### config.mk
export PLATFORM = asap7
export DESIGN_NAME = wide_add_sequencer_flat
export DESIGN_NICKNAME = d
export VERILOG_FILES = /design/src/rtl/wide_add_sequencer_if.sv /design/src/rtl/wide_add_sequencer.sv /design/src/flat_wrapper.sv
export SDC_FILE = /design/constraint.sdc
export NUM_CORES = 1
export LEC_CHECK = 0
export ABC_AREA = 0
export BUFFER_PORTS_ARGS = -buffer_cell BUFx3_ASAP7_75t_R
export CAP_MARGIN = 20
export CELL_PAD_IN_SITES_DETAIL_PLACEMENT = 0
export CELL_PAD_IN_SITES_GLOBAL_PLACEMENT = 1
export CORE_MARGIN = 0.5
export CORE_UTILIZATION = 41
export CORNER = BC
export CTS_CLUSTER_DIAMETER = 5
export DETAILED_ROUTE_END_ITERATION = 7
export PLACE_DENSITY = 0.78
export SYNTH_ARGS = -nofsm -noshare
export SYNTH_HDL_FRONTEND = slang
export SYNTH_SLANG_ARGS = --single-unit
### constraint.sdc
# times in ps, capacitances in fF
create_clock -name clk -period 172 [get_ports clk]
set_clock_uncertainty 5 [all_clocks]
set_input_delay 43 -clock clk [delete_from_list [all_inputs] [get_ports clk]]
set_output_delay 43 -clock clk [all_outputs]
set_load 0.5 [all_outputs]
### src/rtl/wide_add_sequencer_if.sv
// Request, response and shared-adder signals of the wide add/sub sequencer.
// The master side is the requester/consumer/adder environment; the slave side is the sequencer.
interface wide_add_sequencer_if #(
   parameter int unsigned WORDS = 4
);
   localparam int unsigned W = 16 * WORDS;

   logic          req_valid;
   logic          req_ready;
   logic [W-1:0]  req_a;
   logic [W-1:0]  req_b;
   logic          req_cin;
   logic          req_sub;

   logic [15:0]   add_a;
   logic [15:0]   add_b;
   logic          add_cin;
   logic [15:0]   add_sum;
   logic          add_cout;

   logic          rsp_valid;
   logic          rsp_ready;
   logic [W-1:0]  rsp_sum;
   logic          rsp_cout;

   modport master (
      output req_valid, req_a, req_b, req_cin, req_sub, rsp_ready, add_sum, add_cout,
      input  req_ready, add_a, add_b, add_cin, rsp_valid, rsp_sum, rsp_cout
   );

   modport slave (
      input  req_valid, req_a, req_b, req_cin, req_sub, rsp_ready, add_sum, add_cout,
      output req_ready, add_a, add_b, add_cin, rsp_valid, rsp_sum, rsp_cout
   );
endinterface

### src/rtl/wide_add_sequencer.sv
// Word-serial WORDS x 16-bit add/subtract on one shared external 16-bit adder,
// least significant word first, carry registered between words.
module wide_add_sequencer #(
   parameter int unsigned WORDS = 4
) (
   input  logic                clk,
   input  logic                rst_n,
   wide_add_sequencer_if.slave bus
);
   localparam int unsigned    W        = 16 * WORDS;
   localparam int unsigned    IDX_W    = (WORDS > 1) ? $clog2(WORDS) : 1;
   localparam logic [IDX_W-1:0] IDX_LAST = IDX_W'(WORDS - 1);

   typedef enum logic [1:0] {IDLE, RUN, DONE} state_e;

   state_e           state_q, state_d;
   logic [IDX_W-1:0] idx_q, idx_d;
   logic             carry_q, carry_d;
   logic [W-1:0]     a_q, a_d;
   logic [W-1:0]     b_q, b_d;
   logic [W-1:0]     res_q, res_d;
   logic             req_ready_q, req_ready_d;
   logic             rsp_valid_q, rsp_valid_d;
   logic [15:0]      add_a_q, add_a_d;
   logic [15:0]      add_b_q, add_b_d;
   logic             add_cin_q, add_cin_d;

   // Adder ports are registered one cycle ahead so they present word idx during RUN.
   always_ff @(posedge clk or negedge rst_n) begin
      if (!rst_n) begin
         state_q     <= IDLE;
         idx_q       <= '0;
         carry_q     <= 1'b0;
         a_q         <= '0;
         b_q         <= '0;
         res_q       <= '0;
         req_ready_q <= 1'b1;
         rsp_valid_q <= 1'b0;
         add_a_q     <= '0;
         add_b_q     <= '0;
         add_cin_q   <= 1'b0;
      end else begin
         state_q     <= state_d;
         idx_q       <= idx_d;
         carry_q     <= carry_d;
         a_q         <= a_d;
         b_q         <= b_d;
         res_q       <= res_d;
         req_ready_q <= req_ready_d;
         rsp_valid_q <= rsp_valid_d;
         add_a_q     <= add_a_d;
         add_b_q     <= add_b_d;
         add_cin_q   <= add_cin_d;
      end
   end

   always_comb begin
      state_d     = state_q;
      idx_d       = idx_q;
      carry_d     = carry_q;
      a_d         = a_q;
      b_d         = b_q;
      res_d       = res_q;
      req_ready_d = req_ready_q;
      rsp_valid_d = rsp_valid_q;
      add_a_d     = '0;
      add_b_d     = '0;
      add_cin_d   = 1'b0;

      case (state_q)
         IDLE: begin
            if (bus.req_valid && req_ready_q) begin
               // Subtraction is A + ~B + 1; req_cin is irrelevant then.
               a_d         = bus.req_a;
               b_d         = bus.req_sub ? ~bus.req_b : bus.req_b;
               carry_d     = bus.req_sub | bus.req_cin;
               idx_d       = '0;
               res_d       = '0;
               add_a_d     = a_d[15:0];
               add_b_d     = b_d[15:0];
               add_cin_d   = carry_d;
               req_ready_d = 1'b0;
               state_d     = RUN;
            end
         end

         RUN: begin
            res_d[32'(idx_q) * 16 +: 16] = bus.add_sum;
            carry_d                       = bus.add_cout;
            if (idx_q == IDX_LAST) begin
               rsp_valid_d = 1'b1;
               state_d     = DONE;
            end else begin
               idx_d     = idx_q + IDX_W'(1);
               add_a_d   = a_q[32'(idx_d) * 16 +: 16];
               add_b_d   = b_q[32'(idx_d) * 16 +: 16];
               add_cin_d = bus.add_cout;
            end
         end

         DONE: begin
            if (bus.rsp_ready) begin
               rsp_valid_d = 1'b0;
               req_ready_d = 1'b1;
               state_d     = IDLE;
            end
         end

         default: state_d = IDLE;
      endcase
   end

   assign bus.req_ready = req_ready_q;
   assign bus.rsp_valid = rsp_valid_q;
   assign bus.rsp_sum   = res_q;
   assign bus.rsp_cout  = carry_q;
   assign bus.add_a     = add_a_q;
   assign bus.add_b     = add_b_q;
   assign bus.add_cin   = add_cin_q;

endmodule

### src/flat_wrapper.sv
// flat-port wrapper written by rule: the top's interface ports become plain ports
module wide_add_sequencer_flat 
#(
   parameter int unsigned WORDS = 4
)
  (clk, rst_n, bus_req_valid, bus_req_a, bus_req_b, bus_req_cin, bus_req_sub, bus_rsp_ready, bus_add_sum, bus_add_cout, bus_req_ready, bus_add_a, bus_add_b, bus_add_cin, bus_rsp_valid, bus_rsp_sum, bus_rsp_cout);
  wide_add_sequencer_if #(.WORDS(WORDS)) bus_i ();
  input  logic clk;
  input  logic rst_n;
  input wire logic [$bits(bus_i.req_valid)-1:0] bus_req_valid;
  input wire logic [$bits(bus_i.req_a)-1:0] bus_req_a;
  input wire logic [$bits(bus_i.req_b)-1:0] bus_req_b;
  input wire logic [$bits(bus_i.req_cin)-1:0] bus_req_cin;
  input wire logic [$bits(bus_i.req_sub)-1:0] bus_req_sub;
  input wire logic [$bits(bus_i.rsp_ready)-1:0] bus_rsp_ready;
  input wire logic [$bits(bus_i.add_sum)-1:0] bus_add_sum;
  input wire logic [$bits(bus_i.add_cout)-1:0] bus_add_cout;
  output wire logic [$bits(bus_i.req_ready)-1:0] bus_req_ready;
  output wire logic [$bits(bus_i.add_a)-1:0] bus_add_a;
  output wire logic [$bits(bus_i.add_b)-1:0] bus_add_b;
  output wire logic [$bits(bus_i.add_cin)-1:0] bus_add_cin;
  output wire logic [$bits(bus_i.rsp_valid)-1:0] bus_rsp_valid;
  output wire logic [$bits(bus_i.rsp_sum)-1:0] bus_rsp_sum;
  output wire logic [$bits(bus_i.rsp_cout)-1:0] bus_rsp_cout;
  assign bus_i.req_valid = bus_req_valid;
  assign bus_i.req_a = bus_req_a;
  assign bus_i.req_b = bus_req_b;
  assign bus_i.req_cin = bus_req_cin;
  assign bus_i.req_sub = bus_req_sub;
  assign bus_i.rsp_ready = bus_rsp_ready;
  assign bus_i.add_sum = bus_add_sum;
  assign bus_i.add_cout = bus_add_cout;
  assign bus_req_ready = bus_i.req_ready;
  assign bus_add_a = bus_i.add_a;
  assign bus_add_b = bus_i.add_b;
  assign bus_add_cin = bus_i.add_cin;
  assign bus_rsp_valid = bus_i.rsp_valid;
  assign bus_rsp_sum = bus_i.rsp_sum;
  assign bus_rsp_cout = bus_i.rsp_cout;
  wide_add_sequencer #(.WORDS(WORDS)) u_core (.clk(clk), .rst_n(rst_n), .bus(bus_i));
endmodule
Yosys cells after proc, flatten, opt, wreduce, memory -nomap -nowiden:

Cells that the tools add are included.
Widths: inputs -> output; s select.

* logic and storage cells: 65
* bits in registers: 232
* output and inout port bits: 100

* reductions and logical operators: 11
* $add $sub $neg: 2
* shift operators: 4
* bitwise operators: 2
* muxes and demuxes: 28
* eq/ne operators: 7

Operator list (count)
* $mux 64: 2
* $pmux 64 s2: 1
* $shiftx 64x7->16: 2
* $bwmux 64: 1
* $mux 16: 4
* $not 64->64: 1
* $pmux 16 s2: 2
* $shift 16x34->64 const A: 1
* $shiftx 16x34->64: 1
* $neg 6->34: 1
* $reduce_and 3->1: 4
* $mux 2: 5
* $pmux 1 s2: 4
* $mux 1: 7
* $pmux 2 s3: 1
* $reduce_bool 2->1: 3
* $eq 2x2->1 const B: 2
* $ne 2x1->1 const B: 2
* $ne 2x2->1 const B: 2
* $pmux 2 s2: 1
* $reduce_and 2->1: 2
* $add 2x1->2 const B: 1
* $eq 2x1->1 const B: 1
* $logic_not 2->1: 1
* 2 further kinds: 2

Longest topological paths before layout:

Gate-level depths: netlist (run 1).

* word-level depth: 4
* depth in mapped cells: 6
* mapped depth without buffers: 3

Worst setup path after synthesis (run 1):

No wires, ideal clock.

* kind: flip-flop to flip-flop
* from: reg u_core.state_q[0]
* to: reg u_core.res_q[45], in the netlist u_core.bus.rsp_sum[45]
* cell stages (with the launch flop): 7
* data required time: 152.3 ps
* path slack: -0.6 ps
* arrival time: 152.8 ps
* cell sequence: DFFASRHQNx1 > BUFx6f > INVx3 > BUFx6f > BUFx2 > AND5x1 > AO31x2

* longest elaborated chain between the ends: 3
* elaborated cells on any way between the ends: 6
* those cells by class: eq/ne (2); mux (1); reduce/logical (3)

RTL lines
* start, declared: RTL line wide_add_sequencer.sv:16 `state_e state_q, state_d;`
* start signal, assigned: RTL line wide_add_sequencer.sv:43 `state_q <= state_d;`
* $logic_not 2->1 or $eq 2x1->1 (tied branches): RTL line wide_add_sequencer.sv:70 `case (state_q)`
* $ne 2x1->1 (no line) or $reduce_bool 2->1 (tied branches)
* $reduce_and 2->1 (no line)
* end signal, assigned: RTL line wide_add_sequencer.sv:48 `res_q <= res_d;`
* end, declared: RTL line wide_add_sequencer.sv:21 `logic [W-1:0] res_q, res_d;`

Several ways; a longest one is shown, not always the timed one.
A chain may end at the register's enable or synchronous reset.

Worst setup path after layout (run 1):

* from: reg u_core.state_q[0]
* to: reg u_core.res_q[25], in the netlist u_core.bus.rsp_sum[25]

The elaborated chain is that of the path after synthesis.

==> results_dict.tcl, run 1 <==
set metrics [dict create \
    status "finished, violations left" \
    violations "setup timing" \
    ant_nets 0 \
    setup_viol 286 \
    grt_pass1_vias 12000 \
    synth.distinct_cells 32 \
    worst_slew_pin_slew_ps 76.7 \
    ioPinCount 251 \
    initial_utilization_pct 41.3 \
    register_area_um2 75.8 \
    min_from "bus_req_b[4]" \
    ff2ff_setup_slack_ps -19 \
    startpoint_type "flop" \
    layout.nets 1928 \
    critPathMostFrequentCell "BUFx6f" \
    cts_tree "built" \
    place_hpwl_um 3010 \
    yosys_warnings 1 \
    first_pass_iters 4 \
    critPathArrivalTime_ps 239 \
    synth_seq_area_share_pct 45.8 \
    io_buffers 250 \
    period_share_pct 111 \
    overflow 0 \
    fill_cells 1870 \
    leakage_nw 145 \
    vias_per_cell 7.17 \
    holdWs_ps 1.90 \
    num_vias 13900 \
    m4WireLength_um 539 \
    max_stage_delay_ps 46 \
    powerDensity_mw_per_mm2 43900 \
    end_kind "flop" \
    avgSynthCellArea_um2 0.154 \
    die_h_um 21.1 \
    hold_path_end "u_core.bus.add_b[4]$_DFF_PN0_" \
    min_period_ps 191 \
    fin_setup_tns_ps -2070 \
    wl_m2_um 1660 \
    areaGrowthSynthToFinish_pct 48.8 \
    synth_cells 1076 \
    cp.required_ps 220 \
    r2r_start "u_core.state_q[0]$_DFFE_PN0P_" \
    gp_routability_congestion 0.566 \
    grt_usage_pct 11.4 \
    antenna_cells 0 \
    rows 74 \
    ir_worst_vdd_mv 12.6 \
    synth.area.top_cells "DFFASRHQNx1, AO31x2, AND5x1, OA21x2, INVx1" \
    crit_fanout 9 \
    grt_pass1_wl_um 6290 \
    finalPower_mw 10.8 \
    htreeDepth 4 \
    synth_seq_cells 200 \
    synth_top_cell_by_area "DFFASRHQNx1" \
    worstReg2RegEnd "u_core.bus.rsp_sum[25]$_DFFE_PN0P_" \
    drive_gt1_share_pct 53.2 \
    grt_max_degree 46 \
    min_path_cells 3 \
    hold_viol_final 0 \
    maxCapViolations 0 \
    dieArea_um2 445 \
    die_w_um 21.1 \
    worst-setup-path-type "flop to flop" \
    clock_sinks 200 \
    routed_wl_um 4820 \
    cts_buffers 17 \
    multi_input_area_um2 79.1 \
    clock-root-buffer "BUFx4" \
    core_um2 400 \
    dr.first_iter.drc_count 287 \
    r2r.worst_path.cells 7 \
    clockBufferDepth 2 \
    setup_ws_ps -19.1 \
    synth_area_um2 165 \
    synthFlopType "DFFASRHQNx1" \
    rsz0062_at_grt "true" \
    hold_path_class "input port to flop" \
    max_freq_ghz 5.23 \
    wl_per_cell_um 2.48 \
    async_reset_ff_share_pct 100 \
    cp_slowest_cell "DFFASRHQNx1" \
    clk_pin_slew_ps 15 \
    drv_slew 0 \
    yosysTopAreaCellShare_pct 45.8 \
    cp_cell_sequence "BUFx6f -> BUFx6f -> INVx8 -> BUFx6f -> BUFx12f -> AND5x2 -> AO31x2" \
    route.m3.wl_um 2490 \
    clock_latency_ps 66 \
    max_slew_margin_pct 76.0 \
    drc 0 \
]
==> synth_stat cells (all sizes together) (16+ instances only) <==
| cell type | instances |
|---|---|
| OR3 | 19 |
| AND5 | 80 |
| AO21 | 51 |
| DFFASRHQN | 200 |
| AO31 | 49 |
| AND4 | 64 |
| OA21 | 81 |
| OR4 | 36 |
| BUF | 132 |
| XOR2 | 48 |
| AOI21 | 18 |
| INV | 185 |
| OA31 | 16 |
| XNOR2 | 16 |
| NAND2 | 35 |
| AO221 | 32 |
==> where the power goes <==
group | leakage [nW] | switching [mW] | internal, mW | total [mW]
registers | 22.4 | 0.366 | 2.79 | 3.16
clock network | 4.69 | 0.695 | 0.712 | 1.41
logic | 117 | 2.70 | 3.55 | 6.25
total | 145 | 3.76 | 7.05 | 10.8
==> area by class of cell <==
cell class | instances | area share (%)
tap | 148 | 1.75
timing repair inverter | 1 | 0.0474
clock inverter | 10 | 0.491
multi-input combinational | 560 | 32.1
tie | 200 | 3.55
inverter | 185 | 3.55
timing repair buffer | 612 | 26.0
clock buffer | 22 | 1.69
sequential | 200 | 30.8
==> routing by layer <==
layer	up-vias	global-route usage (%)	share of wire, %
M1	4973	-	-
M2	7660	26.9	34
M3	1089	24.0	52
M4	172	2.41	11
M5	0	2.42	2.6
M6	0	0	0
M7	-	0	0
==> sequential cells by signal, indices dropped and copies added (netlist names), 2 cells and up <==
register and flops:
u_core.a_q 48, u_core.b_q 48, u_core.bus.add_a 16, u_core.bus.add_b 16
u_core.bus.rsp_sum 64, u_core.idx_q 2, u_core.state_q 2
==> repair_timing <==
item,CTS,global route
hold buffers,100,1
gates cloned,11,33
pin swaps,29,87
setup endpoints to repair,290,276
endpoints found under the hold margin,132,1
resized for setup,69,192
setup buffers,75,60
==> critical path: cells and delay by family (launching register included) <==
kind / cells / cell delay [ps]
buf+inv: 5 / 69
compound gates: 1 / 20
flops: 1 / 46
simple gates: 1 / 31
==> stage by stage <==
step	util [%]	cells	worst slack [ps]	instance area, µm²
floorplan	-	1275	0.446	174
global placement	50.0	1630	-7.11	200
detailed placement	50.0	1630	-8.44	200
CTS	55.7	1847	-25.2	223
global route	61.5	1938	-24.1	246
finish	61.5	1938	-19.1	246
==> cells in the final DEF, fill, tap and decap left out, types with 29 or more instances in the layout <==
cell type	n
AND4x1	64
OA21x2	81
DFFASRHQNx1	200
TIEHIx1	200
AO31x2	49
OR4x1	35
AND5x2	43
BUFx6f	79
BUFx2	104
INVx1	153
AO221x1	32
AO21x1	51
BUFx3	383
BUFx12f	37
XOR2x2	48
AND5x1	37
INVx2	29
==> worst max-delay path by stage <==
| stage | to | start | depth (start not counted) | slack [ps] |
|---|---|---|---|---|
| floorplan | u_core.bus.rsp_sum[45]$_DFFE_PN0P_ | u_core.idx_q[1]$_DFFE_PN0P_ | 6 | 0.4 |
| global placement | u_core.bus.add_b[14]$_DFF_PN0_ | bus_req_valid | 5 | -7 |
| detailed placement | u_core.bus.add_b[14]$_DFF_PN0_ | bus_req_valid | 5 | -8 |
| CTS | bus_req_ready | u_core.bus.req_ready$_DFFE_PN1P_ | 3 | -25 |
| global route | bus_req_ready | u_core.bus.req_ready$_DFFE_PN1P_ | 2 | -24 |
| finish | u_core.bus.rsp_sum[25]$_DFFE_PN0P_ | u_core.state_q[0]$_DFFE_PN0P_ | 7 | -19 |
==> cells by family after synthesis <==
| group | Yosys count | share of synthesized area (%) |
|---|---|---|
| buffers and inverters | 317 | 11.6 |
| AO/OA/AOI/OAI | 249 | 21.0 |
| AND/OR/NAND/NOR | 245 | 15.4 |
| flip-flops | 200 | 45.8 |
| XOR/XNOR | 64 | 6.20 |
| other | 1 | 0.0264 |
Power figures use the tool's default switching activity.
==> run 2: changes to the inputs <==
Settings changed: SKIP_CTS_REPAIR_TIMING set to 1.
==> run 2 against run 1 <==
- the run still ends with setup timing unresolved
- combinational power is 8.2% lower
- design area decreased by 2.4%
- power down 4.5%
- die area is the same
- critical path type is now flop to output pin
==> results_dict.tcl, run 2 (synthesis gave the netlist of run 1 again) <==
set metrics [dict create \
    status "finished, violations left" \
    violations "setup timing" \
    place_hpwl_um 3010 \
    min_period_ps 206 \
    maxCapViolations 0 \
    antenna_cells 0 \
    drc 0 \
    dieArea_um2 445 \
    period_share_pct 120 \
    largest_register_ffs 64 \
    finish.utilization_pct 60.0 \
    layout.nets 1905 \
    mostFrequentLayoutCells "BUFx3, DFFASRHQNx1, TIEHIx1" \
    worstReg2RegEnd "u_core.b_q[20]$_DFFE_PN0P_" \
    die_w_um 21.1 \
    drv_slew 0 \
    critPathTopFamily "flip-flops" \
    hold_viol_final 0 \
    final_cells 1915 \
    grt_usage_pct 10.6 \
    cp_slowest_cell "DFFASRHQNx1" \
    critPathMostFrequentCell "BUFx6f" \
    rsz0062_at_grt "true" \
    p_comb_share_pct 55.7 \
    critPathArrivalTime_ps 158 \
    leakage_nw 143 \
    grt_max_degree 65 \
    rows 74 \
    overflow 0 \
    core_um2 400 \
    vias_per_cell 7.13 \
    grt_pass1_vias 10900 \
    clockPowerShare_pct 13.6 \
    startpoint_type "flop" \
    routed_wl_um 4630 \
    drive_gt1_share_pct 52.6 \
    powerDensity_mw_per_mm2 42900 \
    wl_per_cell_um 2.42 \
    first_pass_iters 4 \
    cp_cell_sequence "INVx2 -> BUFx6f -> BUFx6f" \
    setup_ws_ps -33.6 \
    min_path_cells 3 \
    p_sw_share_pct 34.8 \
    max_slew_margin_pct 79.0 \
    clock_sinks 200 \
    die_h_um 21.1 \
    clk_pin_slew_ps 15 \
    htreeDepth 4 \
    r2r_start "u_core.state_q[1]$_DFFE_PN0P_" \
    crit_fanout 5 \
    holdWs_ps 1.45 \
    gp_routability_congestion 0.566 \
    clock_latency_ps 66 \
    hold_path_class "input port to flop" \
    num_vias 13700 \
    worst-setup-path-type "flop to output pin" \
    cts_buffers 17 \
    seqPwrFrac_pct 30.7 \
    areaGrowthSynthToFinish_pct 45.3 \
    cts_tree "built" \
    max_freq_ghz 4.86 \
    path_buf_inv 3 \
    ff2ff_setup_slack_ps -22 \
    grt_pass1_wl_um 5820 \
    clock-root-buffer "BUFx4" \
    cp.required_ps 124 \
    ioPinCount 251 \
    switchingPower_mw 3.59 \
    io_buffers 250 \
    worst_slew_pin_slew_ps 67.1 \
    internal_power_mw 6.73 \
    final_common_cell "BUFx3" \
    min_from "bus_req_b[4]" \
    setup_viol 287 \
    clockBufferDepth 2 \
    hold_path_end "u_core.bus.add_b[4]$_DFF_PN0_" \
    dr.first_iter.drc_count 286 \
    max_stage_delay_ps 52 \
    r2r.worst_path.cells 6 \
    ir_worst_vdd_mv 12.5 \
    initial_utilization_pct 41.3 \
    ant_nets 0 \
    placedCellCount 1630 \
    end_kind "output pin" \
]
## run 2: cell types whose count changed in the layout (fill, tap and decap cells not counted), moves of 5 or more
cell,before,now
INVx2,29,51
BUFx12f,37,32
INVx1,153,131
BUFx3,383,368
BUFx4f,5,10
AND5x2,43,27
AND5x1,37,53
BUFx6f,79,67
## run 2: area by class of cell
type,count,area (µm²)
repair buffers,589,61.1
inverters,185,9.04
clock buffers,22,4.16
tie cells,200,8.75
repair inverters,1,0.146
clock inverters,10,1.21
well taps,148,4.32
fillers,1919,160
flip-flops and latches,200,75.8
multi-input cells,560,75.8
## run 2: worst max-delay path by stage
| stage | endpoint | slack [ps] | start | depth (start not counted) |
|---|---|---|---|---|
| after global placement | u_core.bus.add_b[14]$_DFF_PN0_ | -7 | bus_req_valid | 5 |
| final | bus_req_ready | -34 | u_core.bus.req_ready$_DFFE_PN1P_ | 3 |
| after detailed placement | u_core.bus.add_b[14]$_DFF_PN0_ | -8 | bus_req_valid | 5 |
| after global routing | bus_req_ready | -41 | u_core.bus.req_ready$_DFFE_PN1P_ | 3 |
| after floorplan | u_core.bus.rsp_sum[45]$_DFFE_PN0P_ | 0.4 | u_core.idx_q[1]$_DFFE_PN0P_ | 6 |
| after CTS | bus_req_ready | -47 | u_core.bus.req_ready$_DFFE_PN1P_ | 3 |
## run 2: power by group through the flow
stage               clock [mW]  sequential, mW  combinational [mW]
floorplan                    0            3.11                3.18
global placement             0            3.16                4.29
detailed placement           0            3.17                4.33
CTS                       1.41            3.13                4.34
global route              1.45            3.21                5.93
finish                    1.41            3.17                5.74
## run 2: per-layer routing
metal,vias up,wire length (µm),track usage (%)
M1,4928,-,-
M4,175,472,2.51
M3,1031,2350,21.3
M5,0,119,2.53
M2,7517,1690,25.4
M7,-,0,0
M6,0,0,0
## run 2: tightest hold or removal path: stages
cell,delay (ps)
BUFx3,10
XOR2x2,17
AO221x1,15
## run 2: metrics by stage
step | TNS (ps) | area [µm²] | worst slack, ps | total power [mW]
final | -2513 | 240 | -33.6 | 10.3
after global routing | -3807 | 240 | -41.0 | 10.6
after CTS | -2080 | 206 | -47.5 | 8.87
after detailed placement | -476 | 200 | -8.44 | 7.50
after global placement | -215 | 200 | -7.11 | 7.46
after floorplan | 0 | 174 | 0.446 | 6.29
==> run 3: changes to the inputs <==
--- a/config.mk
+++ b/config.mk
@@ -10,3 +10,3 @@
 export CAP_MARGIN = 20
-export CELL_PAD_IN_SITES_DETAIL_PLACEMENT = 0
+export CELL_PAD_IN_SITES_DETAIL_PLACEMENT = 1
 export CELL_PAD_IN_SITES_GLOBAL_PLACEMENT = 1
@@ -18,2 +18,3 @@
 export PLACE_DENSITY = 0.78
+export SETUP_SLACK_MARGIN = 5.0
 export SKIP_CTS_REPAIR_TIMING = 1
--- a/constraint.sdc
+++ b/constraint.sdc
@@ -5,2 +5,2 @@
 set_output_delay 43 -clock clk [all_outputs]
-set_load 0.5 [all_outputs]
+set_load 2 [all_outputs]
==> run 3 against run 2 <==
- the run still ends with setup timing unresolved
- combinational power increased by 11%
- critical endpoint unchanged
- first-iteration DRC count decreased by 1.4%
- global-route usage increased by 0.78 points
- largest power group unchanged
==> results_dict.tcl, run 3 (synthesis gave the netlist of run 1 again) <==
set metrics [dict create \
    drc 0 \
    first_pass_iters 4 \
    htreeDepth 4 \
    clock_latency_ps 67 \
    rsz0062_at_grt "true" \
    status "finished, violations left" \
    grt_pass1_wl_um 6200 \
    min_from "bus_add_sum[2]" \
    worstReg2RegEnd "u_core.bus.add_a[8]$_DFF_PN0_" \
    setup_ws_ps -51.6 \
    crit_start "u_core.bus.req_ready$_DFFE_PN1P_" \
    powerDensity_mw_per_mm2 44600 \
    grt_usage_pct 11.3 \
    grt_max_degree 63 \
    m4WireLength_um 625 \
    cp.required_ps 124 \
    routed_wl_um 5700 \
    ff2ff_setup_slack_ps -21 \
    cts_tree "built" \
    ioPinCount 251 \
    dieArea_um2 445 \
    wl_m2_um 1850 \
    die_w_um 21.1 \
    clk_pin_slew_ps 14 \
    initial_utilization_pct 41.3 \
    finish.utilization_pct 61.6 \
    gp_routability_congestion 0.562 \
    overflow 0 \
    clock-root-buffer "BUFx4" \
    io_buffers 250 \
    final_common_cell "BUFx3" \
    clock_sinks 200 \
    setup_viol 294 \
    cts_buffers 17 \
    rows 74 \
    dr.first_iter.drc_count 282 \
    core_um2 400 \
    vias_per_cell 7.49 \
    die_h_um 21.1 \
    leakage_nw 149 \
    maxCapViolations 0 \
    route.m3.wl_um 3000 \
    ant_nets 0 \
    mostFrequentLayoutCells "BUFx3, DFFASRHQNx1, TIEHIx1" \
    endpoint "bus_req_ready" \
    fill_cells 2681 \
    clockBufferDepth 2 \
    holdWs_ps 1.81 \
    r2r_start "u_core.state_q[0]$_DFFE_PN0P_" \
    antenna_cells 0 \
    r2r.worst_path.cells 7 \
    critPathArrivalTime_ps 176 \
    violations "setup timing" \
    areaGrowthSynthToFinish_pct 49.1 \
    worst-setup-path-type "flop to output pin" \
    grt_pass1_vias 11400 \
    crit_fanout 7 \
    layout.nets 1915 \
    drive_gt1_share_pct 53.7 \
    drv_slew 0 \
    worst_slew_pin_slew_ps 114 \
    place_hpwl_um 3180 \
    max_freq_ghz 4.47 \
    finalPower_mw 11.0 \
    hold_path_class "input port to flop" \
    end_kind "output pin" \
    period_share_pct 130 \
    startpoint_type "flop" \
    ir_worst_vdd_mv 13.7 \
    max_slew_margin_pct 64.5 \
    wl_per_cell_um 2.96 \
    min_period_ps 224 \
    num_vias 14400 \
    hold_viol_final 0 \
    largest_register_ffs 64 \
]
run 3: cell count changes in the layout (fill, tap and decap cells not counted), moves of 3 or more:
cell / previous run / this run
AND5x1: 53 / 33
AND5x2: 27 / 47
BUFx12f: 32 / 41
BUFx2: 105 / 102
BUFx3: 368 / 356
BUFx4: 3 / 10
BUFx4f: 10 / 1
BUFx6f: 67 / 82
INVx1: 131 / 135
INVx2: 51 / 48
INVx5: 6 / 3
run 3: cell type report:
| type | instances | area (µm²) | share of cell area [%] |
|---|---|---|---|
| inverters | 185 | 9.01 | 3.65 |
| flip-flops and latches | 200 | 75.8 | 30.7 |
| multi-input cells | 563 | 79.8 | 32.3 |
| tie cells | 200 | 8.75 | 3.55 |
| repair buffers | 594 | 63.4 | 25.7 |
| repair inverters | 3 | 0.335 | 0.136 |
| well taps | 148 | 4.32 | 1.75 |
| clock buffers | 23 | 4.65 | 1.88 |
| clock inverters | 8 | 0.685 | 0.278 |
run 3: power by group:
part           total, mW  switching, mW  internal (mW)
combinational       6.36           2.98           3.38
clock               1.46          0.676          0.786
sequential          3.19          0.399           2.79
total               11.0           4.06           6.95
run 3: worst max-delay path, cell delays in order, from the launching register on:
cell and delay [ps]:
DFFASRHQNx1 50, INVx2 15, BUFx6f 17, BUFx12f 14, BUFx6f 12
run 3: worst min-delay path by stage:
stage	to	slack, ps	depth (start not counted)
2_1_floorplan	u_core.bus.req_ready$_DFFE_PN1P_	12	0
3_3_place_gp	u_core.b_q[27]$_DFFE_PN0P_	36	1
3_5_place_dp	u_core.b_q[18]$_DFFE_PN0P_	36	1
4_1_cts	u_core.bus.add_b[13]$_DFF_PN0_	-16	1
5_1_grt	u_core.bus.rsp_sum[18]$_DFFE_PN0P_	-4	3
6_report	u_core.bus.rsp_sum[18]$_DFFE_PN0P_	2	3
run 3: stage by stage:
| stage | instance area [µm²] | instances | TNS (ps) | setup slack (ps) |
|---|---|---|---|---|
| after floorplan | 175 | 1275 | 0 | 3.65 |
| after global placement | 200 | 1625 | -173 | -6.47 |
| after detailed placement | 200 | 1625 | -281 | -8.06 |
| after CTS | 205 | 1656 | -1772 | -65.2 |
| after global routing | 247 | 1924 | -4792 | -60.5 |
| final | 247 | 1924 | -3635 | -51.6 |
run 3: layer usage:
layer	vias up	global-route usage [%]	part of all wire [%]
M5	0	3.09	3.8
M1	4951	-	-
M4	240	2.73	11
M6	0	0	0
M7	-	0	0
M2	8026	26.2	33
M3	1201	23.5	53
